**config.mk**
```make
export PLATFORM = ihp-sg13g2
export DESIGN_NAME = cfd_config_sequencer
export DESIGN_NICKNAME = d
export VERILOG_FILES = /design/src/rtl/cfd_config_sequencer.sv
export SDC_FILE = /design/constraint.sdc
export NUM_CORES = 1
export LEC_CHECK = 0
export ABC_CLOCK_PERIOD_IN_PS = 4000
export BUFFER_PORTS_ARGS = -buffer_cell sg13g2_buf_4
export CORE_MARGIN = 20
export CORE_UTILIZATION = 62
export DETAILED_ROUTE_END_ITERATION = 10
export PLACE_DENSITY = 0.87
export SETUP_SLACK_MARGIN = 0.3
export SYNTH_ARGS = -nofsm -noshare
export SYNTH_HDL_FRONTEND = slang
export SYNTH_SLANG_ARGS = --single-unit
```
**constraint.sdc**
```tcl
create_clock -name CLK -period 4 [get_ports CLK]
set_input_delay 0.8 -clock CLK [delete_from_list [all_inputs] [get_ports CLK]]
set_output_delay 0.8 -clock CLK [all_outputs]
set_load 0.05 [all_outputs]
```
**src/rtl/cfd_config_sequencer.sv**
```systemverilog
// Write sequencer for the CFD parallel configuration port: serialises header/data byte pairs
// with programmable setup/strobe/hold timing and generates the chip RST_L pulse.
module cfd_config_sequencer #(
    parameter int unsigned ADDR_BITS = 4,
    parameter int unsigned MODE_BITS = 4,
    parameter int unsigned DATA_BITS = 8,
    parameter int unsigned CHANNELS  = 16,
    parameter int unsigned SETUP_CYC = 2,
    parameter int unsigned STB_CYC   = 4,
    parameter int unsigned HOLD_CYC  = 2,
    parameter int unsigned RSTL_CYC  = 8
) (
    input  logic                 CLK,
    input  logic                 RST,
    input  logic                 CMD_VALID,
    output logic                 CMD_READY,
    input  logic [ADDR_BITS-1:0] CMD_ADDR,
    input  logic [MODE_BITS-1:0] CMD_MODE,
    input  logic [DATA_BITS-1:0] CMD_DATA,
    input  logic                 CMD_BCAST,
    input  logic                 CHIP_RST_REQ,
    output logic [DATA_BITS-1:0] DATA,
    output logic                 STB,
    output logic                 RST_L,
    output logic                 BUSY,
    output logic                 DONE,
    output logic                 ERR,
    output logic [15:0]          WR_COUNT
);

    typedef enum logic [3:0] {
        ChipRst, Idle, HSetup, HStb, HHold, DSetup, DStb, DHold, Fin
    } state_e;

    localparam logic [15:0]          SETUP_LAST = 16'(SETUP_CYC - 1);
    localparam logic [15:0]          STB_LAST   = 16'(STB_CYC - 1);
    localparam logic [15:0]          HOLD_LAST  = 16'(HOLD_CYC - 1);
    localparam logic [15:0]          RSTL_LAST  = 16'(RSTL_CYC - 1);
    localparam logic [ADDR_BITS-1:0] LAST_CH    = ADDR_BITS'(CHANNELS - 1);

    state_e                 state;
    logic [15:0]            cnt;
    logic [ADDR_BITS-1:0]   addr_q;
    logic [MODE_BITS-1:0]   mode_q;
    logic [DATA_BITS-1:0]   data_q;
    logic                   bcast_q;
    logic [ADDR_BITS-1:0]   addr_inc;
    logic                   addr_bad;

    assign addr_inc = addr_q + ADDR_BITS'(1);
    assign addr_bad = 32'(CMD_ADDR) >= CHANNELS;

    // Outputs are assigned on state transitions so every one of them is a flop.
    always_ff @(posedge CLK or posedge RST) begin
        if (RST) begin
            state     <= ChipRst;
            cnt       <= '0;
            DATA      <= '0;
            STB       <= 1'b0;
            RST_L     <= 1'b0;
            CMD_READY <= 1'b0;
            BUSY      <= 1'b1;
            DONE      <= 1'b0;
            ERR       <= 1'b0;
            WR_COUNT  <= '0;
            addr_q    <= '0;
            mode_q    <= '0;
            data_q    <= '0;
            bcast_q   <= 1'b0;
        end else begin
            DONE <= 1'b0;
            ERR  <= 1'b0;
            case (state)
                ChipRst: begin
                    if (cnt == RSTL_LAST) begin
                        state     <= Idle;
                        cnt       <= '0;
                        RST_L     <= 1'b1;
                        CMD_READY <= 1'b1;
                        BUSY      <= 1'b0;
                    end else begin
                        cnt <= cnt + 16'd1;
                    end
                end
                Idle: begin
                    if (CHIP_RST_REQ) begin
                        state     <= ChipRst;
                        cnt       <= '0;
                        RST_L     <= 1'b0;
                        CMD_READY <= 1'b0;
                        BUSY      <= 1'b1;
                    end else if (CMD_VALID) begin
                        CMD_READY <= 1'b0;
                        BUSY      <= 1'b1;
                        cnt       <= '0;
                        mode_q    <= CMD_MODE;
                        data_q    <= CMD_DATA;
                        bcast_q   <= CMD_BCAST;
                        if (CMD_BCAST) begin
                            addr_q <= '0;
                            state  <= HSetup;
                            DATA   <= {CMD_MODE, {ADDR_BITS{1'b0}}};
                        end else if (addr_bad) begin
                            // Rejected: skip the bus entirely and report straight away.
                            addr_q <= CMD_ADDR;
                            state  <= Fin;
                            DONE   <= 1'b1;
                            ERR    <= 1'b1;
                        end else begin
                            addr_q <= CMD_ADDR;
                            state  <= HSetup;
                            DATA   <= {CMD_MODE, CMD_ADDR};
                        end
                    end
                end
                HSetup, DSetup: begin
                    if (cnt == SETUP_LAST) begin
                        state <= (state == HSetup) ? HStb : DStb;
                        cnt   <= '0;
                        STB   <= 1'b1;
                    end else begin
                        cnt <= cnt + 16'd1;
                    end
                end
                HStb, DStb: begin
                    if (cnt == STB_LAST) begin
                        state <= (state == HStb) ? HHold : DHold;
                        cnt   <= '0;
                        STB   <= 1'b0;
                    end else begin
                        cnt <= cnt + 16'd1;
                    end
                end
                HHold: begin
                    if (cnt == HOLD_LAST) begin
                        state <= DSetup;
                        cnt   <= '0;
                        DATA  <= data_q;
                    end else begin
                        cnt <= cnt + 16'd1;
                    end
                end
                DHold: begin
                    if (cnt == HOLD_LAST) begin
                        cnt      <= '0;
                        WR_COUNT <= WR_COUNT + 16'd1;
                        if (bcast_q && addr_q != LAST_CH) begin
                            addr_q <= addr_inc;
                            state  <= HSetup;
                            DATA   <= {mode_q, addr_inc};
                        end else begin
                            state <= Fin;
                            DATA  <= '0;
                            DONE  <= 1'b1;
                        end
                    end else begin
                        cnt <= cnt + 16'd1;
                    end
                end
                Fin: begin
                    state     <= Idle;
                    CMD_READY <= 1'b1;
                    BUSY      <= 1'b0;
                end
                default: begin
                    state <= ChipRst;
                    cnt   <= '0;
                    RST_L <= 1'b0;
                    BUSY  <= 1'b1;
                end
            endcase
        end
    end

endmodule
```
==> results_dict.tcl, run 1 <==
set metrics [dict create \
    crit_fanout 7 \
    gp_congestion 0.4932 \
    crit_buf_inv 0 \
    cp-start-kind "register" \
    die_h_um 142.7 \
    mostFrequentLayoutCells "66 x dfrbpq_1, 50 x buf_4, 38 x inv_1" \
    firstDrtPassIters 4 \
    vias_per_cell 6.566 \
    tapCellCount 0 \
    drcViolationCount 0 \
    drv_cap 0 \
    arrival_ps 1980 \
    ctsResizeCount 0 \
    place_area_um2 7310 \
    postCtsSetupBuffers 0 \
    ir_drop_uv 1628 \
    swShare 0.1482 \
    portBuffers 49 \
    design_area_um2 7778 \
    drive_above_1_share 0.1618 \
    violations "fanout limit" \
    power.leakage_nw 195.9 \
    ys_ff_latch 66 \
    synth_top_cell_area_share 0.4945 \
    path_class "register to register" \
    fp.dieW_um 142.7 \
    drt_iter0_markers 204 \
    antenna_found_initial 0 \
    hpwl_um 9540 \
    instances_no_fill 482 \
    fin_worst_hold_slack_ps 283.1 \
    synth.yosys.seq_area_share 0.4945 \
    core_um2 10050 \
    tns_ps 0 \
    syn_nets 414 \
    die_area_um2 20360 \
    path_cells "and2_1 > nand4_1 > nor4_1 > or2_1 > a221oi_1" \
    synth_area_um2 6539 \
    grt_max_degree 17 \
    clockBufferDepth 2 \
    power_frac_seq 0.620 \
    cts-root-buf "buf_4" \
    path_clk_slew_ps 30 \
    synthFlopType "dfrbpq_1" \
    comb_power_share 0.022 \
    critical_path.top_delay_family "simple AND/OR/NAND/NOR gates" \
    finalSetupViolations 0 \
    cp.required_ps 4200 \
    layout.nets 491 \
    synth.distinct_cells 31 \
    routedWlPerCell_um 25.54 \
    grt.overflow.total 0 \
    outcome "complete, but fails checks" \
    h-tree-depth 4 \
    skew_ps 8.401 \
    start_util 0.6508 \
    layout_min_cycle_time_ps 1787 \
    fmax_mhz 559.6 \
    placementRows 26 \
    hold_class "register to register" \
    dp_cells 451 \
    synth_cells 393 \
    final_common_cell "dfrbpq_1" \
    numCtsBuffers 17 \
    slew_violations 0 \
    internal_power_mw 1.193 \
    netSwitchingPower_mw 0.2076 \
    tritoncts "done" \
    hold_buffers 0 \
    num_vias 3165 \
    synth_area_leaders "dfrbpq_1 49%, o21ai_1 4.7%, xnor2_1 3.8%, nand4_1 3.7%, nand2_1 3.2%" \
    period_share 0.4468 \
    syn_area_per_cell_um2 16.64 \
    crit_slowest_cell "nor4_1" \
    final-hold-violation-count 0 \
    boundaryPins 51 \
    cts_num_sinks 66 \
    area_delta_synth_final_pct 18.95 \
    antennaDiodeCount 0 \
    pwr_density_cell_nw_per_um2 180.1 \
    cp_slowest_stage_delay_ps 520 \
    clock_latency_ps 330 \
    grt_pass1_wl_um 19740 \
    grt.total_usage 0.08590 \
    drv_fanout 1 \
    report.power.total_mw 1.401 \
    wl_um 12310 \
    ant_nets 0 \
    worstSetupEndpointType "register" \
    tightest_slew_ps 525.3 \
    yosysTopAreaCell "dfrbpq_1" \
    grt_pass1_vias 3147 \
    yosysWarnings 1 \
    p_clk_frac 0.358 \
    max-slew-margin-rel 0.7905 \
    rsz0062_at_grt "false" \
]
[layout make-up]
| type | instances | area, µm² |
|---|---|---|
| multi-input combinational | 286 | 3046 |
| clock buffer | 17 | 391.9 |
| clock inverter | 14 | 76.20 |
| timing repair buffer | 74 | 892.7 |
| fill | 429 | 2270 |
| tie | 1 | 7.258 |
| inverter | 24 | 130.6 |
| sequential | 66 | 3233 |
[sequential cells by signal, indices dropped and copies added, names as in the netlist]
signal / count
WR_COUNT: 16
cnt: 16
DATA: 8
data_q: 8
addr_q: 4
mode_q: 4
state: 4
BUSY: 1
CMD_READY: 1
DONE: 1
RST_L: 1
STB: 1
bcast_q: 1
[cell families (layout without fill, tap and decap cells)]
kind of cell,Yosys count,in the layout,synth area share
and+or+nand+nor,170,170,0.2436
AOI/OAI and AO/OA,71,71,0.1095
DFF,66,66,0.4945
buffers and inverters,40,129,0.03857
xor gates and xnor gates,26,26,0.05772
muxes,19,19,0.05494
other,1,1,0.001110
[worst reg2reg max path: cells and delay by family (launching register included)]
family,cells,stage delay (ps)
and+or+nand+nor,4,1320
DFF,1,250
AOI/OAI and AO/OA,1,80
[cell usage after synthesis, types with 6 or more instances]
library cell   n
inv_1         24
or3_1          6
nor3_1        14
xor2_1         9
nand2b_1       8
nor4_1         6
o21ai_1       34
a21oi_1       15
mux2_1        11
nand2_1       29
nand3_1       18
mux2_2         8
a22oi_1       11
a221oi_1       6
and2_1        14
nor2_1        28
dfrbpq_1      66
xnor2_1       17
nand4_1       22
nor2b_1        7
buf_1         13
[through the flow]
step           utilization  setup slack [ps]
3_3_place_gp        0.7275              2129
4_1_cts             0.7741              2232
6_report            0.7741              2213
2_1_floorplan            -              1838
3_5_place_dp        0.7275              2098
5_1_grt             0.7741              2003
[worst paths after layout]
check                             start      endpoint  slack, ps  depth (start not counted)
max                            state[1]     addr_q[2]       2210                          5
min                        WR_COUNT[15]  WR_COUNT[15]        280                          1
max reg2reg                    state[1]     addr_q[2]       2210                          5
min reg2reg                WR_COUNT[15]  WR_COUNT[15]        280                          1
max in group asynchronous           RST  WR_COUNT[15]       2430                          6
min in group asynchronous           RST     data_q[5]        910                          3
[routing by layer]
layer | routed length (µm) | vias to the layer above | track usage
Metal1 | - | 1614 | -
Metal2 | 6519 | 1459 | 0.2211
Metal3 | 5387 | 92 | 0.1330
Metal4 | 402 | 0 | 0
Metal5 | 0 | - | 0
[power groups by stage]
stage / sequential (mW) / clock [mW] / combinational [mW]
floorplan: 0.878 / 0 / 0.0130
CTS: 0.869 / 0.508 / 0.0309
detailed placement: 0.877 / 0 / 0.0305
global placement: 0.877 / 0 / 0.0295
global route: 0.868 / 0.534 / 0.0335
finish: 0.869 / 0.501 / 0.0310
Power figures use the tool's default switching activity.
==> run 2: changes to the inputs <==
--- a/config.mk
+++ b/config.mk
@@ -5,12 +5,13 @@
 export SDC_FILE = /design/constraint.sdc
 export NUM_CORES = 1
 export LEC_CHECK = 0
-export ABC_CLOCK_PERIOD_IN_PS = 4000
+export ABC_AREA = 1
+export ABC_CLOCK_PERIOD_IN_PS = 1500
 export BUFFER_PORTS_ARGS = -buffer_cell sg13g2_buf_4
 export CORE_MARGIN = 20
-export CORE_UTILIZATION = 62
+export CORE_UTILIZATION = 52
 export DETAILED_ROUTE_END_ITERATION = 10
-export PLACE_DENSITY = 0.87
+export PLACE_DENSITY = 0.78
 export SETUP_SLACK_MARGIN = 0.3
 export SYNTH_ARGS = -nofsm -noshare
 export SYNTH_HDL_FRONTEND = slang
==> constraint.sdc (replaced) <==
create_clock -name CLK -period 1.5 [get_ports CLK]
set_input_delay 0.3 -clock CLK [delete_from_list [all_inputs] [get_ports CLK]]
set_output_delay 0.3 -clock CLK [all_outputs]
set_load 0.05 [all_outputs]
==> results_dict.tcl, run 2 <==
set metrics [dict create \
    boundaryPins 51 \
    yosysTopAreaCell "dfrbpq_1" \
    syn_nets 412 \
    slew_violations 0 \
    clockBufferDepth 2 \
    grt.total_usage 0.07576 \
    fp.dieW_um 148.8 \
    rsz0062_at_grt "true" \
    firstDrtPassIters 6 \
    grt_pass1_wl_um 18660 \
    core_um2 11480 \
    tns_ps 0 \
    max-slew-margin-rel 0.9092 \
    cp.required_ps 1710 \
    antenna_found_initial 0 \
    finalSetupViolations 0 \
    area_delta_synth_final_pct 33.80 \
    worstSetupEndpointType "register" \
    crit_fanout 4 \
    num_vias 3159 \
    gp_congestion 0.5236 \
    routedWlPerCell_um 23.72 \
    synth_top_cell_area_share 0.5255 \
    antennaDiodeCount 0 \
    start_util 0.5359 \
    yosysWarnings 1 \
    reg.largest.list "WR_COUNT x16, cnt x16" \
    synth_common_cells "66 x dfrbpq_1, 57 x nand2_1, 50 x inv_1" \
    outcome "complete, but fails checks" \
    drv_cap 0 \
    drive_above_1_share 0.3713 \
    final-hold-violation-count 0 \
    synth.yosys.seq_area_share 0.5255 \
    vias_per_cell 5.807 \
    synthFlopType "dfrbpq_1" \
    fillerInstances 512 \
    ir_drop_uv 7050 \
    tritoncts "done" \
    wl_um 12900 \
    final_common_cell "buf_1" \
    placementRows 28 \
    mostFrequentLayoutCells "59 x buf_1, 58 x inv_1, 54 x buf_4" \
    grt_max_degree 17 \
    drcViolationCount 0 \
    h-tree-depth 4 \
    synth.distinct_cells 32 \
    synth_area_leaders "dfrbpq_1 53%, nand2_1 6.7%, inv_1 4.4%, nor2_1 4.1%, a21oi_1 4.0%" \
    violations "fanout limit" \
    power.leakage_nw 268.1 \
    pwr_density_cell_nw_per_um2 453.5 \
    drv_fanout 1 \
    grt_pass1_vias 2997 \
    layout.nets 553 \
    path_clk_slew_ps 30 \
    hold_buffers 0 \
    layout_min_cycle_time_ps 1299 \
    synth.most_common_cell "dfrbpq_1" \
    synth_area_um2 6153 \
    die_h_um 148.8 \
    tapCellCount 0 \
    hold_class "input port to register" \
    grt.overflow.total 0 \
    numCtsBuffers 17 \
    tightest_slew_ps 227.7 \
    ys_ff_latch 66 \
    die_area_um2 22130 \
    synth_cells 391 \
    post-route-util 0.7170 \
    hpwl_um 8917 \
    path_class "register to register" \
    fmax_mhz 770.1 \
    syn_area_per_cell_um2 15.74 \
    skew_ps 4.752 \
    cts-root-buf "buf_4" \
    arrival_ps 1500 \
    cts_num_sinks 66 \
    clock_latency_ps 330 \
    cp-start-kind "register" \
    period_share 0.8657 \
    drt_iter0_markers 212 \
    ant_nets 0 \
    portBuffers 49 \
]
## run 2: cell types whose count changed after synthesis, moves of 6 or more
cell,change
nand2_1,+28
inv_1,+26
nand4_1,-15
a21oi_1,+12
buf_1,-12
nor2_2,+11
and2_1,-10
nand2_2,+10
o21ai_1,-9
xnor2_1,-9
mux2_2,-8
nor2_1,+7
nor4_1,-6
or3_1,-6
## run 2: metrics by stage
step / power, mW / worst slack [ps] / hold slack, ps / cells / instance area [µm²]
after global placement: 2.411 / 131.5 / 276.3 / 459 / 7004
final: 3.733 / 201.4 / 138.8 / 544 / 8232
after CTS: 3.755 / 272.6 / 126.5 / 512 / 7715
after global routing: 3.840 / 115.8 / 103.1 / 544 / 8232
after floorplan: 2.362 / 326.8 / 271.7 / 391 / 6164
after detailed placement: 2.412 / 70.86 / 277.8 / 459 / 7004
## run 2: worst paths after layout
check / from / to / slack [ps] / cells past startpoint
min in group asynchronous: RST / cnt[11] / 210 / 2
worst max-delay path: cnt[14] / state[2] / 200 / 11
worst min register to register: WR_COUNT[2] / WR_COUNT[2] / 280 / 1
worst max register to register: cnt[14] / state[2] / 200 / 11
max in group asynchronous: RST / DATA[1] / 870 / 4
worst min-delay path: CMD_MODE[0] / mode_q[0] / 140 / 3
## run 2: final cells by class
| class | count | area (µm²) | area share |
|---|---|---|---|
| sequential | 66 | 3264 | 0.3965 |
| clock inverter | 14 | 76.20 | 0.009257 |
| multi-input combinational | 258 | 2689 | 0.3266 |
| clock buffer | 17 | 391.9 | 0.04761 |
| timing repair buffer | 130 | 1433 | 0.1741 |
| tie | 1 | 7.258 | 0.0008816 |
| inverter | 58 | 370.1 | 0.04496 |
## run 2: where the power goes
part	total, mW	switching, mW	internal (mW)
Combinational	0.0885	0.0477	0.0407
Clock	1.34	0.509	0.830
Sequential	2.31	0.00214	2.30
## run 2: per-layer routing
layer	up-vias	global-route usage	routed length, µm
Metal1	1617	-	-
Metal4	0	0.002333	654
Metal3	106	0.1154	5279
Metal2	1436	0.1954	6967
Metal5	-	0	0
## run 2: critical path, stage by stage, from the launching register on
cell      delay [ps]
dfrbpq_2         200
inv_4             30
nand3_1          100
nor2_2           100
nand3_1          140
buf_1            110
nor2_2            90
nor2b_2           60
nor2_2           110
buf_1            110
nand3_1           70
nand2_1           50
## run 2: cells by family after synthesis
| group | synth area share |
|---|---|
| AOI/OAI and AO/OA | 0.09640 |
| other | 0.001180 |
| and+or+nand+nor | 0.2442 |
| DFF | 0.5255 |
| muxes | 0.02654 |
| buffers and inverters | 0.07550 |
| xor gates and xnor gates | 0.03067 |
## run 2: what timing repair did
action | 4_1_cts | 5_1_grt
endpoints found under the setup margin | 58 | 63
endpoints found under the hold margin | 0 | 0
pin swaps | 9 | 21
setup buffers | 22 | 32
resized for setup | 23 | 72
==> run 3: changes to the inputs <==
--- a/config.mk
+++ b/config.mk
@@ -11,7 +11,7 @@
 export CORE_MARGIN = 20
 export CORE_UTILIZATION = 52
 export DETAILED_ROUTE_END_ITERATION = 10
-export PLACE_DENSITY = 0.78
+export PLACE_DENSITY = 0.8
 export SETUP_SLACK_MARGIN = 0.3
 export SYNTH_ARGS = -nofsm -noshare
 export SYNTH_HDL_FRONTEND = slang
==> results_dict.tcl, run 3 (same netlist as run 2, synthesis figures left out) <==
set metrics [dict create \
    crit_fanout 3 \
    regArea_um2 3262 \
    r2r_slack_ps 250 \
    num_vias 3161 \
    die_area_um2 22130 \
    r2r-start "cnt[4]" \
    violations "fanout limit" \
    tritoncts "done" \
    ant_nets 0 \
    path_clk_slew_ps 30 \
    cts_num_sinks 66 \
    drt_iter0_markers 169 \
    layout.nets 548 \
    clock_latency_ps 340 \
    layout_min_cycle_time_ps 1249 \
    slew_violations 0 \
    antennaDiodeCount 0 \
    skew_ps 5.468 \
    worst-r2r-cell-count 10 \
    final_common_cell "buf_1" \
    area_delta_synth_final_pct 32.62 \
    fillerInstances 507 \
    boundaryPins 51 \
    ir_drop_uv 10160 \
    route.metal3.wl_um 4899 \
    wl_metal4_um 568 \
    hpwl_um 8415 \
    grt_pass1_wl_um 18130 \
    metal2_length_um 6852 \
    pre_cts_slack_ps 73.69 \
    tightest_slew_ps 252.9 \
    setup_slack_ps 251.0 \
    rsz0062_at_grt "true" \
    period_share 0.8327 \
    worst_hold_path.endpoint "mode_q[0]" \
    arrival_ps 1460 \
    reg.largest.list "WR_COUNT x16, cnt x16" \
    h-tree-depth 4 \
    cp.required_ps 1710 \
    drv_cap 0 \
    pwr_density_cell_nw_per_um2 459.9 \
    final-hold-violation-count 0 \
    fp.dieW_um 148.8 \
    wl_um 12320 \
    multi_input_area_um2 2605 \
    design_area_um2 8159 \
    gp_congestion 0.4908 \
    grt_max_degree 17 \
    drcViolationCount 0 \
    cp-start-kind "register" \
    portBuffers 49 \
    max-slew-margin-rel 0.8992 \
    path_class "register to register" \
    worstReg2RegEnd "cnt[12]" \
    routedWlPerCell_um 22.86 \
    core_um2 11480 \
    worstSetupEndpointType "register" \
    drv_fanout 1 \
    hold_depth 3 \
    grt.total_usage 0.07338 \
    hold_buffers 0 \
    tns_ps 0 \
    die_h_um 148.8 \
    finalSetupViolations 0 \
    numCtsBuffers 17 \
    clockBufferDepth 2 \
    fmax_mhz 800.6 \
    antenna_found_initial 0 \
    cts-root-buf "buf_4" \
    place_area_um2 6989 \
    post-route-util 0.7107 \
    min_from "CMD_MODE[0]" \
    routed.top_layer "Metal4" \
    dp_cells 459 \
    grt_pass1_vias 3011 \
    grt.overflow.total 0 \
    instances_no_fill 539 \
    vias_per_cell 5.865 \
    mostFrequentLayoutCells "58 x buf_1, 57 x inv_1, 52 x buf_4" \
    start_util 0.5359 \
    placementRows 28 \
    outcome "complete, but fails checks" \
    drive_above_1_share 0.3321 \
    hold_class "input port to register" \
    power.leakage_nw 273.6 \
    tapCellCount 0 \
    firstDrtPassIters 4 \
]
[run 3: where the power goes]
group | internal [mW] | switching [mW]
logic | 0.0417 | 0.0492
registers | 2.30 | 0.00248
clock network | 0.831 | 0.524
total | 3.18 | 0.576
[run 3: per-layer routing]
metal / vias to the layer above / GRT usage
Metal4: 0 / 0.001273
Metal3: 111 / 0.1105
Metal1: 1614 / -
Metal5: - / 0
Metal2: 1436 / 0.1920
[run 3: cell type report]
cell class | instances | area share
Clock buffer | 17 | 0.04803
Clock inverter | 14 | 0.009340
Inverter | 58 | 0.04559
Multi-Input combinational cell | 258 | 0.3193
Sequential cell | 66 | 0.3998
Tie cell | 1 | 0.0008895
Timing Repair Buffer | 125 | 0.1770
[run 3: how the worst max path moves through the flow]
stage	endpoint	slack, ps	start	depth (start not counted)
after floorplan	DATA[4]	330	state[0]	12
after global placement	data_q[5]	110	state[0]	8
after detailed placement	DATA[6]	70	state[0]	10
after CTS	cnt[12]	300	cnt[5]	8
after global routing	DATA[2]	160	state[0]	9
final	cnt[12]	250	cnt[4]	10
[run 3: timing repair]
| item | CTS | global route |
|---|---|---|
| hold endpoints to repair | 0 | 0 |
| setup buffers | 16 | 33 |
| pin swaps | 11 | 19 |
| gates resized for setup | 30 | 51 |
| endpoints found under the setup margin | 57 | 52 |
[run 3: critical path, cell delays in order, from the launching register on]
cell,delay [ps]
dfrbpq_2,190
buf_1,80
nand2_1,70
nor3_1,150
nand3_1,170
buf_1,110
nor2_2,70
inv_1,60
nor2_2,80
nand2_2,70
a21oi_1,70
[run 3: stage by stage]
step / power, mW / hold WS (ps)
floorplan: 2.362 / 271.7
global placement: 2.412 / 279.4
detailed placement: 2.414 / 278.7
CTS: 3.765 / 113.8
global route: 3.842 / 106.7
finish: 3.753 / 131.1
